### src/rtl/viterbi_pkg.sv
// Shared constants, state encoding and branch-label helper for the
// K=7 rate-1/2 Viterbi ACS scheduler.
package viterbi_pkg;

    localparam int NUM_STATES = 64;
    localparam int NUM_BFLY   = 32;
    localparam logic [6:0] G0 = 7'o133;
    localparam logic [6:0] G1 = 7'o171;
    localparam int M_DEF = 6;

    typedef enum logic [2:0] {
        S_IDLE,
        S_INIT,
        S_WAIT,
        S_RUN,
        S_WRAP
    } state_e;

    // All-ones metric of an (m+1)-bit path metric: saturated / unreachable.
    function automatic int unsigned pm_sat(input int unsigned m);
        return (32'd1 << (m + 1)) - 32'd1;
    endfunction

    // Coded pair {g1,g0} emitted when in_bit is shifted in from 'state'.
    function automatic logic [1:0] exp(input logic [5:0] state, input logic in_bit);
        logic [6:0] r;
        r = {in_bit, state};
        return {^(r & G1), ^(r & G0)};
    endfunction

endpackage

### src/rtl/viterbi_acs_scheduler_if.sv
// Symbol handshake, ACS lane bus and survivor output of the scheduler.
interface viterbi_acs_scheduler_if #(
    parameter int M = 6,
    parameter int P = 4
);
    logic                 sym_valid;
    logic [1:0]           sym;
    logic                 sym_ready;
    logic [P*(M+1)-1:0]   acs_pm_a;
    logic [P*(M+1)-1:0]   acs_pm_b;
    logic [2*P-1:0]       acs_exp;
    logic [1:0]           acs_sym;
    logic [P*(M+1)-1:0]   acs_new_lo;
    logic [P*(M+1)-1:0]   acs_new_hi;
    logic [P-1:0]         acs_dec_lo;
    logic [P-1:0]         acs_dec_hi;
    logic                 surv_valid;
    logic [63:0]          surv_bits;

    modport master (
        input  sym_valid, sym, acs_new_lo, acs_new_hi, acs_dec_lo, acs_dec_hi,
        output sym_ready, acs_pm_a, acs_pm_b, acs_exp, acs_sym, surv_valid, surv_bits
    );

    modport slave (
        output sym_valid, sym, acs_new_lo, acs_new_hi, acs_dec_lo, acs_dec_hi,
        input  sym_ready, acs_pm_a, acs_pm_b, acs_exp, acs_sym, surv_valid, surv_bits
    );
endinterface

### src/rtl/pm_bank.sv
// Ping-pong path-metric store: reads come from rd_bank_i, writes land in the
// other bank, and init_i loads both banks with the frame-start metrics.
module pm_bank
    import viterbi_pkg::*;
#(
    parameter int M = M_DEF,
    parameter int P = 4
) (
    input  logic                clk,
    input  logic                init_i,
    input  logic                rd_bank_i,
    input  logic [P-1:0][5:0]   rd_addr_a_i,
    input  logic [P-1:0][5:0]   rd_addr_b_i,
    output logic [P-1:0][M:0]   rd_data_a_o,
    output logic [P-1:0][M:0]   rd_data_b_o,
    input  logic                wr_en_i,
    input  logic [P-1:0][5:0]   wr_addr_lo_i,
    input  logic [P-1:0][5:0]   wr_addr_hi_i,
    input  logic [P-1:0][M:0]   wr_data_lo_i,
    input  logic [P-1:0][M:0]   wr_data_hi_i
);

    logic [M:0] mem_q [2][NUM_STATES];

    // NOTE: the banks carry no reset; a frame start always rewrites every entry
    // before it is read, so a reset branch would only add muxing to each cell.
    always_ff @(posedge clk) begin
        if (init_i) begin
            for (int b = 0; b < 2; b++) begin
                for (int s = 0; s < NUM_STATES; s++) begin
                    mem_q[b][s] <= {(M+1){s != 0}};
                end
            end
        end else if (wr_en_i) begin
            for (int l = 0; l < P; l++) begin
                mem_q[~rd_bank_i][wr_addr_lo_i[l]] <= wr_data_lo_i[l];
                mem_q[~rd_bank_i][wr_addr_hi_i[l]] <= wr_data_hi_i[l];
            end
        end
    end

    always_comb begin
        for (int l = 0; l < P; l++) begin
            rd_data_a_o[l] = mem_q[rd_bank_i][rd_addr_a_i[l]];
            rd_data_b_o[l] = mem_q[rd_bank_i][rd_addr_b_i[l]];
        end
    end

endmodule

### src/rtl/viterbi_acs_scheduler.sv
// Walks the 32 trellis butterflies over P ACS lanes per received bit pair,
// owns the metric banks, normalization and survivor hand-off.
module viterbi_acs_scheduler
    import viterbi_pkg::*;
#(
    parameter int M = M_DEF,
    parameter int P = 4
) (
    input  logic                           clk,
    input  logic                           rst,
    input  logic                           frame_start_i,
    viterbi_acs_scheduler_if.master        acs_if,
    output logic [15:0]                    step_cnt_o,
    output logic                           busy_o
);

    localparam int W = M + 1;
    localparam int NCYC = NUM_BFLY / P;
    localparam logic [M:0] SAT = W'(pm_sat(M));
    localparam logic [M:0] NORM_OFS = W'(1 << M);

    state_e state_q, state_d;
    logic [4:0]  cyc_q, cyc_d;
    logic        bank_q, bank_d;
    logic        norm_q, norm_d;
    logic [M:0]  min_q, min_d, lane_min;
    logic [15:0] step_q, step_d;
    logic [1:0]  sym_q, sym_d;
    logic [63:0] surv_q, surv_d;
    logic        last_cyc;

    logic [P-1:0][4:0] bfly;
    logic [P-1:0][5:0] rd_addr_a, rd_addr_b, wr_addr_lo, wr_addr_hi;
    logic [P-1:0][M:0] rd_pm_a, rd_pm_b, new_lo, new_hi;

    assign new_lo   = acs_if.acs_new_lo;
    assign new_hi   = acs_if.acs_new_hi;
    assign last_cyc = (cyc_q == 5'(NCYC - 1));

    // Lane l of cycle c serves butterfly j = c*P + l: reads 2j/2j+1, writes j/j+32.
    always_comb begin
        for (int l = 0; l < P; l++) begin
            bfly[l]       = 5'(int'(cyc_q) * P + l);
            rd_addr_a[l]  = {bfly[l], 1'b0};
            rd_addr_b[l]  = {bfly[l], 1'b1};
            wr_addr_lo[l] = {1'b0, bfly[l]};
            wr_addr_hi[l] = {1'b1, bfly[l]};
        end
    end

    pm_bank #(.M(M), .P(P)) u_pm_bank (
        .clk          (clk),
        .init_i       (state_q == S_INIT),
        .rd_bank_i    (bank_q),
        .rd_addr_a_i  (rd_addr_a),
        .rd_addr_b_i  (rd_addr_b),
        .rd_data_a_o  (rd_pm_a),
        .rd_data_b_o  (rd_pm_b),
        .wr_en_i      (state_q == S_RUN),
        .wr_addr_lo_i (wr_addr_lo),
        .wr_addr_hi_i (wr_addr_hi),
        .wr_data_lo_i (new_lo),
        .wr_data_hi_i (new_hi)
    );

    function automatic logic [M:0] norm_rd(input logic [M:0] m, input logic nrm);
        return (nrm && m != SAT) ? m - NORM_OFS : m;
    endfunction

    // NOTE: state lives only in always_ff blocks assigned with <=, so every
    // register samples the pre-edge values of all the others.
    always_ff @(posedge clk) begin
        if (rst) state_q <= S_IDLE;
        else     state_q <= state_d;
    end

    always_comb begin
        state_d = state_q;
        unique case (state_q)
            S_IDLE: if (frame_start_i) state_d = S_INIT;
            S_INIT: state_d = S_WAIT;
            S_WAIT: begin
                if (frame_start_i)         state_d = S_INIT;
                else if (acs_if.sym_valid) state_d = S_RUN;
            end
            S_RUN: begin
                if (frame_start_i) state_d = S_INIT;
                else if (last_cyc) state_d = S_WRAP;
            end
            S_WRAP: state_d = frame_start_i ? S_INIT : S_WAIT;
            default: state_d = S_IDLE;
        endcase
    end

    // NOTE: every output gets a default before the case, so no path leaves a
    // signal unassigned and no latch is inferred.
    always_comb begin
        acs_if.sym_ready  = (state_q == S_WAIT);
        acs_if.surv_valid = (state_q == S_WRAP) && !frame_start_i;
        busy_o            = (state_q != S_IDLE);
        acs_if.acs_pm_a   = '0;
        acs_if.acs_pm_b   = '0;
        acs_if.acs_exp    = '0;
        if (state_q == S_RUN) begin
            for (int l = 0; l < P; l++) begin
                acs_if.acs_pm_a[l*W +: W] = norm_rd(rd_pm_a[l], norm_q);
                acs_if.acs_pm_b[l*W +: W] = norm_rd(rd_pm_b[l], norm_q);
                acs_if.acs_exp[2*l +: 2]  = exp(rd_addr_a[l], 1'b0);
            end
        end
    end

    assign acs_if.acs_sym   = sym_q;
    assign acs_if.surv_bits = surv_q;
    assign step_cnt_o       = step_q;

    always_comb begin
        lane_min = SAT;
        for (int l = 0; l < P; l++) begin
            if (new_lo[l] < lane_min) lane_min = new_lo[l];
            if (new_hi[l] < lane_min) lane_min = new_hi[l];
        end
    end

    always_comb begin
        cyc_d  = cyc_q;
        bank_d = bank_q;
        norm_d = norm_q;
        min_d  = min_q;
        step_d = step_q;
        sym_d  = sym_q;
        surv_d = surv_q;
        unique case (state_q)
            S_INIT: begin
                step_d = '0;
                norm_d = 1'b0;
                bank_d = 1'b0;
            end
            S_WAIT: begin
                if (acs_if.sym_valid && !frame_start_i) begin
                    sym_d = acs_if.sym;
                    cyc_d = '0;
                    min_d = SAT;
                end
            end
            S_RUN: begin
                cyc_d = cyc_q + 5'd1;
                min_d = (lane_min < min_q) ? lane_min : min_q;
                for (int l = 0; l < P; l++) begin
                    surv_d[{1'b0, bfly[l]}] = acs_if.acs_dec_lo[l];
                    surv_d[{1'b1, bfly[l]}] = acs_if.acs_dec_hi[l];
                end
            end
            S_WRAP: begin
                if (!frame_start_i) begin
                    bank_d = ~bank_q;
                    step_d = step_q + 16'd1;
                    norm_d = (min_q >= NORM_OFS);
                end
            end
            default: ;
        endcase
    end

    always_ff @(posedge clk) begin
        if (rst) begin
            cyc_q  <= '0;
            bank_q <= 1'b0;
            norm_q <= 1'b0;
            min_q  <= '0;
            step_q <= '0;
            sym_q  <= '0;
            surv_q <= '0;
        end else begin
            cyc_q  <= cyc_d;
            bank_q <= bank_d;
            norm_q <= norm_d;
            min_q  <= min_d;
            step_q <= step_d;
            sym_q  <= sym_d;
            surv_q <= surv_d;
        end
    end

endmodule

### src/flat_wrapper.sv
// flat-port wrapper written by rule: the top's interface ports become plain ports
module viterbi_acs_scheduler_flat import viterbi_pkg::*;
#(
    parameter int M = M_DEF,
    parameter int P = 4
)
  (clk, rst, frame_start_i, step_cnt_o, busy_o, acs_if_sym_valid, acs_if_sym, acs_if_acs_new_lo, acs_if_acs_new_hi, acs_if_acs_dec_lo, acs_if_acs_dec_hi, acs_if_sym_ready, acs_if_acs_pm_a, acs_if_acs_pm_b, acs_if_acs_exp, acs_if_acs_sym, acs_if_surv_valid, acs_if_surv_bits);
  viterbi_acs_scheduler_if #(.M(M), .P(P)) acs_if_i ();
  input  logic clk;
  input  logic rst;
  input  logic frame_start_i;
  output logic [15:0] step_cnt_o;
  output logic busy_o;
  input wire logic [$bits(acs_if_i.sym_valid)-1:0] acs_if_sym_valid;
  input wire logic [$bits(acs_if_i.sym)-1:0] acs_if_sym;
  input wire logic [$bits(acs_if_i.acs_new_lo)-1:0] acs_if_acs_new_lo;
  input wire logic [$bits(acs_if_i.acs_new_hi)-1:0] acs_if_acs_new_hi;
  input wire logic [$bits(acs_if_i.acs_dec_lo)-1:0] acs_if_acs_dec_lo;
  input wire logic [$bits(acs_if_i.acs_dec_hi)-1:0] acs_if_acs_dec_hi;
  output wire logic [$bits(acs_if_i.sym_ready)-1:0] acs_if_sym_ready;
  output wire logic [$bits(acs_if_i.acs_pm_a)-1:0] acs_if_acs_pm_a;
  output wire logic [$bits(acs_if_i.acs_pm_b)-1:0] acs_if_acs_pm_b;
  output wire logic [$bits(acs_if_i.acs_exp)-1:0] acs_if_acs_exp;
  output wire logic [$bits(acs_if_i.acs_sym)-1:0] acs_if_acs_sym;
  output wire logic [$bits(acs_if_i.surv_valid)-1:0] acs_if_surv_valid;
  output wire logic [$bits(acs_if_i.surv_bits)-1:0] acs_if_surv_bits;
  assign acs_if_i.sym_valid = acs_if_sym_valid;
  assign acs_if_i.sym = acs_if_sym;
  assign acs_if_i.acs_new_lo = acs_if_acs_new_lo;
  assign acs_if_i.acs_new_hi = acs_if_acs_new_hi;
  assign acs_if_i.acs_dec_lo = acs_if_acs_dec_lo;
  assign acs_if_i.acs_dec_hi = acs_if_acs_dec_hi;
  assign acs_if_sym_ready = acs_if_i.sym_ready;
  assign acs_if_acs_pm_a = acs_if_i.acs_pm_a;
  assign acs_if_acs_pm_b = acs_if_i.acs_pm_b;
  assign acs_if_acs_exp = acs_if_i.acs_exp;
  assign acs_if_acs_sym = acs_if_i.acs_sym;
  assign acs_if_surv_valid = acs_if_i.surv_valid;
  assign acs_if_surv_bits = acs_if_i.surv_bits;
  viterbi_acs_scheduler #(.M(M), .P(P)) u_core (.clk(clk), .rst(rst), .frame_start_i(frame_start_i), .acs_if(acs_if_i), .step_cnt_o(step_cnt_o), .busy_o(busy_o));
endmodule
### config.mk
export PLATFORM = asap7
export DESIGN_NAME = viterbi_acs_scheduler_flat
export DESIGN_NICKNAME = d
export VERILOG_FILES = /design/src/rtl/viterbi_pkg.sv /design/src/rtl/viterbi_acs_scheduler_if.sv /design/src/rtl/pm_bank.sv /design/src/rtl/viterbi_acs_scheduler.sv /design/src/flat_wrapper.sv
export SDC_FILE = /design/constraint.sdc
export NUM_CORES = 2
export LEC_CHECK = 0
export ABC_AREA = 1
export BUFFER_PORTS_ARGS = -buffer_cell BUFx2_ASAP7_75t_R
export CAP_MARGIN = 20
export CORE_MARGIN = 1.2
export CORE_UTILIZATION = 55
export CORNER = TC
export CTS_BUF_LIST = BUFx8_ASAP7_75t_R BUFx16f_ASAP7_75t_R
export CTS_CLUSTER_SIZE = 20
export DETAILED_ROUTE_END_ITERATION = 12
export PLACE_DENSITY_LB_ADDON = 0.25
export SYNTH_ARGS = -nofsm -noshare
export SYNTH_HDL_FRONTEND = slang
export SYNTH_SLANG_ARGS = --single-unit
### constraint.sdc
# times in ps, capacitances in fF
create_clock -name clk -period 4150 [get_ports clk]
set_clock_uncertainty 10 [all_clocks]
set_input_delay 622.5 -clock clk [delete_from_list [all_inputs] [get_ports clk]]
set_output_delay 622.5 -clock clk [all_outputs]
set_load 1 [all_outputs]
-- Word level (Yosys, flattened, before mapping)
Memory sizes are Yosys's and may differ from the RTL's. A register that Yosys moved wholly into a read port is not among the register bits.
Index checks and enable logic that the tools add are counted.
- output and inout bits: 149
- bits in writable memories: 896
- memories: 1
- input port bits: 70
- register bits after elaboration: 99
- logic and storage cells: 6543
- memories (memory ; depth ; bits a word ; read ports ; clocked after Yosys merged registers in ; wr ports ; RTL line ; RTL):
    u_core.u_pm_bank.mem_q ; 2 ; 448 ; 1 ; 1 ; 2 ; pm_bank.sv:23 ; logic [M:0] mem_q [2][NUM_STATES];
- add/sub/neg operators: 13
- muxes and demuxes: 3254
- bitwise gates (word level): 3153
- eq/ne operators: 19
- order comparisons: 50
- reduce and logical (&&, ||, !) cells: 45
- operators with widths (kind ; count):
    $mux W448 ; 10
    $mux W1 ; 3153
    $or A1 B1 Y1 ; 3136
    $bwmux W64 ; 8
    $reduce_or A448 Y1 ; 1
    $bmux W7 S6 ; 8
    $demux W7 S6 ; 8
    $mux W7 ; 42
    $ge A7 B7 Y1 const B ; 17
    $not A6 Y7 ; 12
    $lt A7 B1 Y1 const B ; 8
    $lt A7 B7 Y1 ; 8
    $mux W28 ; 2
    $ne A7 B7 Y1 const B ; 8
    $reduce_xor A7 Y1 ; 8
    $sub A7 B7 Y7 const B ; 8
    $pmux W16 S2 ; 1
    $demux W1 S5 ; 6
    $lt A5 B7 Y1 const B ; 4
    $lt A6 B7 Y1 const B ; 4
    $not A5 Y7 ; 4
    $logic_and A1 B1 Y1 ; 26
    $ge A6 B1 Y1 const B ; 4
    $ge A5 B1 Y1 const B ; 4
    29 further kinds ; 44

-- Depth between registers and ports, before layout
- depth after elaboration: 19
- depth in mapped cells: 57
- depth with buffers taken out: 51

-- Hierarchy
From an unflattened synthesis, not the netlist that was laid out.
- cell total of the unflattened synthesis: 20663
- area, all modules: 2188.123 µm²
- by module, submodules not included (module ; seq. area each (µm²) ; cells an instance ; area each (µm²) ; times used):
    pm_bank ; 261.274 ; 19286 ; 2043.664 ; 1
    viterbi_acs_scheduler ; 28.868 ; 1377 ; 144.459 ; 1

-- Worst setup path before layout
OpenSTA, ideal clock, no wires.
- path type: input -> register
- start: input acs_if_acs_new_lo[4]
- end: register u_core.min_q[0]
- arrival: 1742.5 ps
- setup slack: 2375.9 ps
- required time: 4118.4 ps
- stages on the path: 53
- buffers on the path: 8
- cells stage by stage: BUFx6f INVx3 NOR2x1 AOI21x1 INVx1 OAI21x1 BUFx6f NOR3x1 OAI21x1 AOI21x1 AOI21x1 BUFx6f AOI21x1 INVx2 AOI21x1 NAND2x1 AOI21x1 OAI21x1 (+17 left out) NAND3x1 OAI21x1 BUFx6f NAND2x1 AOI21x1 NOR2x1 NAND2x1 NOR2x1 AOI21x1 BUFx6f NOR2x1 OAI21x1 AOI21x1 NAND2x1 INVx1 AOI21x1 OAI21x1 AOI21x1
- word-level cells in the longest chain between the ends: 19
- elaborated cells between the ends (all ways): 21
- classes of those cells: order compare: 9; eq/ne: 1; mux: 10; reduce/logical: 1
- ends and longest elaborated chain (item ; RTL line ; RTL):
    from (decl) ; flat_wrapper.sv:16 ; input wire logic [$bits(acs_if_i.acs_new_lo)-1:0] acs_if_acs_new_lo;
    $lt A7 B7 Y1 ; viterbi_acs_scheduler.sv:120 ; if (new_lo[l] < lane_min) lane_min = new_lo[l];
    $mux W7 * ; viterbi_acs_scheduler.sv:120 ;
    $lt A7 B7 Y1 ; viterbi_acs_scheduler.sv:121 ; if (new_hi[l] < lane_min) lane_min = new_hi[l];
    $mux W7 * ; viterbi_acs_scheduler.sv:121 ;
    $lt A7 B7 Y1 ; viterbi_acs_scheduler.sv:120 ;
    $mux W7 * ; viterbi_acs_scheduler.sv:120 ;
    $lt A7 B7 Y1 ; viterbi_acs_scheduler.sv:121 ;
    $mux W7 * ; viterbi_acs_scheduler.sv:121 ;
    (+3 left out) ; n/a ;
    $mux W7 * ; viterbi_acs_scheduler.sv:121 ;
    $lt A7 B7 Y1 ; viterbi_acs_scheduler.sv:120 ;
    $mux W7 * ; viterbi_acs_scheduler.sv:120 ;
    $lt A7 B7 Y1 ; viterbi_acs_scheduler.sv:121 ;
    $mux W7 * ; viterbi_acs_scheduler.sv:121 ;
    $lt A7 B7 Y1 ; viterbi_acs_scheduler.sv:148 ; min_d = (lane_min < min_q) ? lane_min : min_q;
    $ne A2 B1 Y1 (no line) ; n/a ;
    $reduce_and A3 Y1 (no line) ; n/a ;
    to (signal assigned) ; viterbi_acs_scheduler.sv:178 ; min_q <= min_d;
    to (decl) ; viterbi_acs_scheduler.sv:26 ; logic [M:0] min_q, min_d, lane_min;
Every way passes the cells marked *; elsewhere a longest branch is shown, timed or not. The select of a mux whose other input is x is not followed.
A chain may end at the register's enable or synchronous reset.

-- Final worst setup path
- start: input acs_if_acs_new_hi[5]
- end: register u_core.min_q[4]
- word-level cells in the longest chain between the ends: 17
- elaborated cells between the ends (all ways): 19
- classes of those cells: order compare: 8; eq/ne: 1; mux: 9; reduce/logical: 1
- ends and longest elaborated chain (item ; RTL line ; RTL):
    from (decl) ; flat_wrapper.sv:17 ; input wire logic [$bits(acs_if_i.acs_new_hi)-1:0] acs_if_acs_new_hi;
    $lt A7 B7 Y1 ; viterbi_acs_scheduler.sv:121 ;
    $mux W7 * ; viterbi_acs_scheduler.sv:121 ;
    $lt A7 B7 Y1 ; viterbi_acs_scheduler.sv:120 ;
    $mux W7 * ; viterbi_acs_scheduler.sv:120 ;
    $lt A7 B7 Y1 ; viterbi_acs_scheduler.sv:121 ;
    $mux W7 * ; viterbi_acs_scheduler.sv:121 ;
    $lt A7 B7 Y1 ; viterbi_acs_scheduler.sv:120 ;
    $mux W7 * ; viterbi_acs_scheduler.sv:120 ;
    $lt A7 B7 Y1 ; viterbi_acs_scheduler.sv:121 ;
    $mux W7 * ; viterbi_acs_scheduler.sv:121 ;
    $lt A7 B7 Y1 ; viterbi_acs_scheduler.sv:120 ;
    $mux W7 * ; viterbi_acs_scheduler.sv:120 ;
    $lt A7 B7 Y1 ; viterbi_acs_scheduler.sv:121 ;
    $mux W7 * ; viterbi_acs_scheduler.sv:121 ;
    $lt A7 B7 Y1 ; viterbi_acs_scheduler.sv:148 ;
    $ne A2 B1 Y1 (no line) ; n/a ;
    $reduce_and A3 Y1 (no line) ; n/a ;
Marks and branches as above.

==> impl_metrics.env <==
export IMPL_status="complete, but fails checks"
export IMPL_violations="max-slew violations"
export IMPL_holdBufCountCts=0
export IMPL_hold_path_end="u_core.u_pm_bank.mem_q[1][301]"
export IMPL_fin_util=0.567
export IMPL_min_path_cells=1
export IMPL_dr_pass1_iters=4
export IMPL_m3_usage=0.327
export IMPL_crit_top_cell="NAND2x1"
export IMPL_area_growth_syn_to_layout_pct=1.77
export IMPL_synth_area_sq_um=758
export IMPL_layout_commonest_cell="AO21x1"
export IMPL_vdd_drop_max_mv=0.484
export IMPL_final_cell_mix="AO21x1, DFFHQNx1, NOR2x1"
export IMPL_crit_type="input pin to flop"
export IMPL_timing_critical_path_from_type="input pin"
export IMPL_swShare=0.306
export IMPL_async_flop_share=0
export IMPL_worstPathMaxFanout=17
export IMPL_internal_power_w=0.000554
export IMPL_root_buffer="BUFx8"
export IMPL_multiInputGateArea_sq_um=411
export IMPL_arrival_ps=2327
export IMPL_ys_types=35
export IMPL_synthTopCellsByArea="DFFHQNx1, AO21x1, OA21x2, AOI22x1, NOR2x1"
export IMPL_diodes=0
export IMPL_grt_setup_unrepaired="no"
export IMPL_num_vias=57900
export IMPL_p_comb_frac=0.235
export IMPL_ant_nets=0
export IMPL_layout_drive_gt1_share=0.230
export IMPL_tightest_slew_ps=363
export IMPL_first_global_vias=49000
export IMPL_fin_area_sq_um=772
export IMPL_hold_class="flop to flop"
export IMPL_placed_cell_area_sq_um=751
export IMPL_cts_inserted_buffers=56
export IMPL_busiest_layer="M2"
export IMPL_required_ps=4230
export IMPL_yosysSeqAreaShare=0.383
export IMPL_routed_wl_um=22300
export IMPL_synth_ff_type="DFFHQNx1"
export IMPL_p_clk_frac=0.247
export IMPL_syn_num_nets=5989
export IMPL_wl_per_cell_um=3.67
export IMPL_crit_family="compound AO/OA/AOI/OAI gates"
export IMPL_net_switching_power_w=0.000244
export IMPL_fin_nets=5787
export IMPL_finalCritPeriodShare=0.541
export IMPL_start_util=0.558
export IMPL_grt_total_usage=0.164
export IMPL_clk_latency_ps=115
export IMPL_yosysTopAreaCellShare=0.383
export IMPL_drv_cap=0
export IMPL_drcViolationCount=0
export IMPL_drt_iter0_drc=1336
export IMPL_layout_filler_cells=7171
export IMPL_period_needed_ps=2247
export IMPL_cts_repair_resized=0
export IMPL_io_buffer_count=218
export IMPL_m4_usage=0.0549
export IMPL_fin_setup_tns_ps=0
export IMPL_place_inst=5998
export IMPL_die_x_um=39.5
export IMPL_core_area_sq_um=1360
export IMPL_vias_per_cell=9.52
export IMPL_path_buf_inv=7
export IMPL_regArea_sq_um=290
export IMPL_hold_start="u_core.u_pm_bank.mem_q[1][301]"
export IMPL_end_kind="flop"
export IMPL_ys_warn_count=1
export IMPL_fmax_mhz=445
export IMPL_layout_cells_non_filler=6081
export IMPL_row_count=136
export IMPL_io_pins=219
export IMPL_hold_viol=0
export IMPL_syn_area_per_cell_sq_um=0.128
export IMPL_ys_ff_latch=996
export IMPL_grt_overflow_total=0
export IMPL_grt_pass1_wl_um=31600
export IMPL_grt_max_degree=177
export IMPL_p_leak_nw=762
export IMPL_gr_usage_m2=0.389
export IMPL_reg2regPathDepth=12
export IMPL_cts_clk_slew_worst_paths_ps=20
export IMPL_place_hpwl_um=14100
export IMPL_cpPeakStageDelay_ps=92
export IMPL_cp_slowest_cell="OAI21x1"
export IMPL_pwr_density_cell_nw_per_um2=1040
export IMPL_slew_violations=50
export IMPL_die_y_um=39.5
export IMPL_postCtsSetupRepairBufs=0
export IMPL_pwr_share_seq=0.518
export IMPL_synth_largest_area_cell="DFFHQNx1"
export IMPL_clockBufferDepth=3
export IMPL_cts_tree="done"
export IMPL_r2r_slack_ps=3191
export IMPL_clock_sinks=996
export IMPL_slew_headroom=-0.133
export IMPL_r2r_end="u_core.u_pm_bank.mem_q[1][107]"
export IMPL_die_area_sq_um=1560
export IMPL_rr_startpoint="u_core.cyc_q[0]"
export IMPL_gp_congestion=0.612
export IMPL_setup_viol=0
export IMPL_cts_max_level=2
export IMPL_syn_inst=5919
[cell usage after synthesis (14+ instances only)]
cell	instances
AND2x2	155
AND3x1	28
AND4x1	14
AO21x1	1133
AO32x1	55
AOI21x1	193
AOI221x1	24
AOI22x1	394
BUFx2	532
BUFx6f	17
DFFHQNx1	996
INVx1	339
NAND2x1	299
NAND3x1	38
NOR2x1	608
OA211x2	72
OA21x2	575
OA22x2	35
OAI21x1	232
OR2x2	61
OR3x1	34
[power by group through the flow]
stage	clock (W)	combinational, W	sequential, W
after detailed placement	0	0.000184	0.000423
after global routing	0.000204	0.000195	0.000416
after global placement	0	0.000182	0.000423
after CTS	0.000196	0.000185	0.000414
final	0.000197	0.000188	0.000414
after floorplan	0	0.000165	0.000420
[kinds of logic after synthesis]
kind of cell | Yosys count | synth area share
compound gates | 2724 | 0.384
simple gates | 1279 | 0.154
flops | 996 | 0.383
xor+xnor | 14 | 0.00296
fa+ha+maj | 1 | 0.000173
buf+inv | 905 | 0.0757
[final cells by class]
| class | instances | area share |
|---|---|---|
| clock buffers | 61 | 0.0238 |
| flip-flops and latches | 996 | 0.376 |
| inverters | 347 | 0.0202 |
| well taps | 341 | 0.0129 |
| repair buffers | 298 | 0.0325 |
| clock inverters | 20 | 0.00221 |
| multi-input cells | 4018 | 0.532 |
[flip-flops by register name (all words and copies together), names as in the netlist, named ones only]
name,count
u_core.bank_q,1
u_core.norm_q,1
u_core.state_q,3
u_core.u_pm_bank.mem_q,896
u_core.acs_if.acs_sym,2
u_core.step_cnt_o,16
u_core.cyc_q,5
u_core.acs_if.surv_bits,64
u_core.min_q,7
[worst max path at each step]
stage / from / endpoint / depth (start not counted)
5_1_grt: acs_if_acs_new_hi[5] / u_core.min_q[4] / 48
3_5_place_dp: acs_if_acs_new_hi[5] / u_core.min_q[0] / 48
6_report: acs_if_acs_new_hi[5] / u_core.min_q[4] / 48
4_1_cts: acs_if_acs_new_hi[5] / u_core.min_q[4] / 48
2_1_floorplan: acs_if_acs_new_lo[4] / u_core.min_q[0] / 53
3_3_place_gp: acs_if_acs_new_hi[5] / u_core.min_q[1] / 47
[routing by layer]
metal | wire, um | vias up
M6 | 89 | 0
M7 | 0 | -
M2 | 7560 | 32000
M3 | 10400 | 5380
M5 | 629 | 19
M4 | 3660 | 475
M1 | - | 20000
[stage by stage]
stage                     total power, W  hold WS [ps]  setup slack, ps
final                           0.000799          40.9             1903
after floorplan                 0.000585          39.3             2376
after CTS                       0.000795          40.9             1941
after global placement          0.000605          40.7             1823
after detailed placement        0.000607          40.9             1829
after global routing            0.000815          42.3             1865
Power figures use the tool's default switching activity.
